### config.mk
export PLATFORM = asap7
export DESIGN_NAME = switch_debouncer
export DESIGN_NICKNAME = d
export VERILOG_FILES = /design/src/rtl/switch_debouncer.sv
export SDC_FILE = /design/constraint.sdc
export NUM_CORES = 1
export LEC_CHECK = 0
export ABC_CLOCK_PERIOD_IN_PS = 470
export BUFFER_PORTS_ARGS = -buffer_cell BUFx2_ASAP7_75t_R
export CORE_UTILIZATION = 37
export CORNER = WC
export DETAILED_ROUTE_END_ITERATION = 12
export PLACE_DENSITY_LB_ADDON = 0.12
export SYNTH_ARGS = -nofsm -noshare
export SYNTH_HDL_FRONTEND = slang
export SYNTH_SLANG_ARGS = --single-unit
### constraint.sdc
# times in ps, capacitances in fF
create_clock -name clock -period 470 [get_ports clock]
set_clock_uncertainty 5 [all_clocks]
set_input_delay 47 -clock clock [delete_from_list [all_inputs] [get_ports clock]]
set_output_delay 47 -clock clock [all_outputs]
set_load 2 [all_outputs]
### src/rtl/switch_debouncer.sv
// rtl/switch_debouncer.sv - per-bit two-flop synchronizer and saturating stability counter debouncer
module switch_debouncer #(
    parameter int WIDTH         = 18,
    parameter int STABLE_CYCLES = 50000
) (
    input  logic             clock,
    input  logic             reset,
    input  logic [WIDTH-1:0] switches_raw,
    input  logic             freeze,
    output logic [WIDTH-1:0] switches,
    output logic             changed,
    output logic [WIDTH-1:0] change_mask
);

    // Counter only needs to reach STABLE_CYCLES-1; keep at least one bit for the 1-cycle case.
    localparam int            CW   = (STABLE_CYCLES > 1) ? $clog2(STABLE_CYCLES) : 1;
    localparam logic [CW-1:0] LAST = CW'(STABLE_CYCLES - 1);

    logic [WIDTH-1:0] sync1;
    logic [WIDTH-1:0] sync2;
    logic [CW-1:0]    count [WIDTH];

    always_ff @(posedge clock) begin
        if (reset) begin
            sync1       <= '0;
            sync2       <= '0;
            switches    <= '0;
            change_mask <= '0;
            for (int i = 0; i < WIDTH; i++) begin
                count[i] <= '0;
            end
        end else begin
            sync1       <= switches_raw;
            sync2       <= sync1;
            change_mask <= '0;
            for (int i = 0; i < WIDTH; i++) begin
                if (freeze || (sync2[i] == switches[i])) begin
                    count[i] <= '0;
                end else if (count[i] == LAST) begin
                    switches[i]    <= sync2[i];
                    change_mask[i] <= 1'b1;
                    count[i]       <= '0;
                end else begin
                    count[i] <= count[i] + CW'(1);
                end
            end
        end
    end

    // A single pulse covers every bit that updated on the same edge.
    assign changed = |change_mask;

endmodule

==> impl_results.md <==
- Post-DR wirelength/cell: 1.948 um
- Number of vias per cell after detailed routing: 7.169
- Total nets after synthesis: 1,742
- Synthesized-area fraction occupied by ao, oa, aoi and oai cells: 0.09824
- Clock edge transition at the registers on the reported setup and hold paths: 23 ps
- Vertical extent of the die: 27.24 um
- Largest net degree at the start of global routing: 23
- Reg-to-reg startpoint: count[15][0]$_SDFF_PN0_
- Commonest register cell after synthesis: DFFHQNx1_ASAP7_75t_R
- Mean Syn Cell Area: 0.1369 um2
- Crit path setup slack, layout: -46.53 ps
- Clock insertion delay at the later pin of the skew report: 133 ps
- Overflow left after global routing: 0
- Clock tree from TritonCTS: done
- Share of async-settable or async-resettable flops after synthesis: 0
- Register-to-register setup slack: 43 ps
- Share of synthesized cell area in and, or, nand and nor gates: 0.3492
- Cell depth of the worst min-delay path: 4
- CTS Sinks: 360
- Share of power burned in the clock network: 0.419
- Post-route setup TNS: -46.53 ps
- Final cycle utilization of the critical path: 1.099
- DRT Wirelength: 3986 um
- Switching power total: 0.2609 mW
- Leakage: 3240 nW
- Slew HR: 0.4007
- Count of input and output buffers: 57
- CP Data Arrival Time: 465 ps
- Max-slew violations: 0
- Gate count of the mapped netlist: 1,721
- Number of setup violations in the final report: 1
- Path depth of the worst reg2reg path: 4
- Area of the core: 631.9 um2
- Fmax achieved: 1936 MHz
- Switching part of the total: 0.2016
- Int Pwr: 1.030 mW
- Final weighted congestion in routability-driven placement: 0.5460
- Worst VDD drop: 2258 uV
- Antenna violation net count after detailed routing: 0
- H-tree levels: 1
- Clock tree buffer depth: 3
- Max-capacitance violation count: 0
- Number of placed cells counting well taps: 1,949
- I/O pin count: 58
- Part of the power in combinational logic: 0.023
- Dominant combinational cell family by area after synthesis: simple AND/OR/NAND/NOR gates
- Final-report hold violation count: 0
- HP Class: input pin to flip-flop
- Total global-route track usage: 0.06410
- Adder and majority cell fraction of the synthesized area: 0
- Critical Path Fanout Max: 2
- Diodes inserted: 0
- Vias after detailed routing: 14,668
- Hold endpoint: switches[4]$_SDFFE_PP0P_
- Placed Instance Area: 241.8 um2
- Status: complete, but fails checks
- Power per standard cell area: 5075 nW/um2
- Die outline area: 741.9 um2
- Hold slack: 14.09 ps
- Portion of total power attributed to sequential cells: 0.558
- Cell at the root of the clock tree: BUFx8_ASAP7_75t_R
- Slew at the pin closest to its max-slew limit: 191.8 ps
- RR Endpoint: count[15][13]$_SDFF_PN0_
- Area overhead of the layout relative to synthesis: 8.191%
- First-pass iteration count of the detailed router: 4
- Post-detailed-placement half-perimeter wirelength: 2815 um
- First-pass GRT wire length: 6478 um
- Count of cell types in the netlist: 30
- Effective utilization at floorplan: 0.3730
- Number of placement rows: 93
- Post-route cell area: 255.0 um2
- Share of the yosys chip area belonging to registers: 0.4454
- Unrepaired setup endpoints after global routing: yes
- Number of buffers inserted during clock tree synthesis: 22
- Yosys warnings: 1
- Starting DRT DRC Count: 287
- CP required: 418 ps
- Critical path startpoint category: flip-flop
- Die width: 27.24 um
- Remaining DRCs: 0
- Post-synthesis xor/xnor area fraction: 0.05308
- Critical path type: flip-flop to primary output
- Worst Min Path Start: freeze
- Post-synthesis register bit count: 360
- Number of global-route vias before repair: 13,710
- Fraction of final layout cells sized beyond drive strength 1: 0.2934
- Time the final worst path needs with I/O delays and setup: 516.5 ps
- Total power: 1.294 mW
- Violations in the final reports: setup timing
- Net count of the finished layout: 1,819
- Capturing element type of the critical path: primary output
- Summed instance area of the synthesized netlist: 235.7 um2
- Non-Filler Instances: 2,046
-- cells by family (layout without fill, tap and decap cells) --
logic type / count (synthesis) / after routing
XOR/XNOR: 78 / 78
flip-flops: 360 / 360
buffers and inverters: 217 / 309
AO/OA/AOI/OAI: 182 / 182
AND/OR/NAND/NOR: 884 / 884
-- metrics by stage --
step | util | setup WS [ps]
after floorplan | - | 34.63
after global placement | 0.3827 | 46.77
after detailed placement | 0.3827 | 46.43
after CTS | 0.4034 | -52.74
after global routing | 0.4035 | -58.57
final | 0.4035 | -46.53
-- state kept, by name, indices dropped and copies added, names as in the netlist --
| signal | cells |
|---|---|
| change_mask | 18 |
| count | 288 |
| switches | 18 |
| sync1 | 18 |
| sync2 | 18 |
-- final cells by class --
cell class,instances,area (um2)
timing repair buffer,153,11.21
fill,2984,376.9
multi-input combinational,1144,118.0
clock buffer,36,8.631
inverter,117,5.132
clock inverter,3,0.2479
sequential,360,105.0
tap,233,6.794
-- how the worst max path moves through the flow --
| stage | from | cells after the start | end | slack (ps) |
|---|---|---|---|---|
| after floorplan | count[15][0]$_SDFF_PN0_ | 6 | count[15][12]$_SDFF_PN0_ | 35 |
| after global placement | count[9][2]$_SDFF_PN0_ | 4 | count[9][11]$_SDFF_PN0_ | 47 |
| after detailed placement | count[9][2]$_SDFF_PN0_ | 4 | count[9][11]$_SDFF_PN0_ | 46 |
| after CTS | change_mask[16]$_SDFF_PP0_ | 5 | changed | -53 |
| after global routing | change_mask[10]$_SDFF_PP0_ | 5 | changed | -59 |
| final | change_mask[17]$_SDFF_PP0_ | 5 | changed | -47 |
-- power by group through the flow --
stage               clock, mW  sequential (mW)  combinational, mW
global placement            0            0.746             0.0239
floorplan                   0            0.746             0.0179
CTS                     0.557            0.722             0.0298
detailed placement          0            0.746             0.0239
finish                  0.543            0.722             0.0292
global route            0.577            0.722             0.0311
-- placed cells by master, fill, tap and decap left out, types with 38 or more instances in the layout --
master	synthesis	routed
OA211x2_ASAP7_75t_R	39	39
BUFx2_ASAP7_75t_R	95	153
XOR2x2_ASAP7_75t_R	65	65
INVx1_ASAP7_75t_R	117	116
DFFHQNx1_ASAP7_75t_R	360	360
AND4x1_ASAP7_75t_R	44	42
AND2x2_ASAP7_75t_R	127	127
NAND2x1_ASAP7_75t_R	145	145
AND3x1_ASAP7_75t_R	165	165
NOR2x1_ASAP7_75t_R	42	42
OAI21x1_ASAP7_75t_R	90	90
OR3x1_ASAP7_75t_R	136	136
OR4x1_ASAP7_75t_R	98	98
OR2x2_ASAP7_75t_R	59	59
OR5x1_ASAP7_75t_R	38	38
-- synthesized netlist by cell type, types with 10 or more instances --
master                  n  area, um2
NOR3x1_ASAP7_75t_R     19      3.047
AND3x1_ASAP7_75t_R    165      14.43
XOR2x2_ASAP7_75t_R     65      10.42
AOI221x1_ASAP7_75t_R   10      2.041
OR5x1_ASAP7_75t_R      38      4.432
XNOR2x2_ASAP7_75t_R    13      2.085
NOR2x1_ASAP7_75t_R     42      3.674
DFFHQNx1_ASAP7_75t_R  360      105.0
AO21x1_ASAP7_75t_R     12      1.050
OA21x2_ASAP7_75t_R     16      1.633
OAI21x1_ASAP7_75t_R    90      10.50
OA211x2_ASAP7_75t_R    39      4.549
OR2x2_ASAP7_75t_R      59      5.161
INVx1_ASAP7_75t_R     117      5.118
AND2x2_ASAP7_75t_R    127      11.11
BUFx2_ASAP7_75t_R      95      6.926
AND4x1_ASAP7_75t_R     44      4.491
NAND2x1_ASAP7_75t_R   145      12.68
OR3x1_ASAP7_75t_R     136      11.90
OR4x1_ASAP7_75t_R      98      10.00
-- per-layer routing --
layer / vias up / part of all wire / global-route usage / wire, um
M2: 8119 / 0.47 / 0.1649 / 1889
M7: - / 0 / 0 / 0
M1: 6112 / - / - / -
M3: 370 / 0.46 / 0.1234 / 1824
M5: 0 / 0.018 / 0.01055 / 71
M6: 0 / 0 / 0 / 0
M4: 67 / 0.050 / 0.01377 / 200
-- critical path, cell delays in order, from the launching register on --
cell,delay [ps]
DFFHQNx1_ASAP7_75t_R,81
AND4x2_ASAP7_75t_R,67
AND5x1_ASAP7_75t_R,61
AND4x2_ASAP7_75t_R,71
NAND2x1_ASAP7_75t_R,19
BUFx3_ASAP7_75t_R,30
-- timing repair --
action / CTS / global route
pin swaps: 4 / 3
hold endpoints to repair: 18 / 0
hold buffers: 54 / 0
setup endpoints to repair: 1 / 1
resized for setup: 3 / 0
setup buffers: 3 / 1
(Power assumes the default switching activity.)
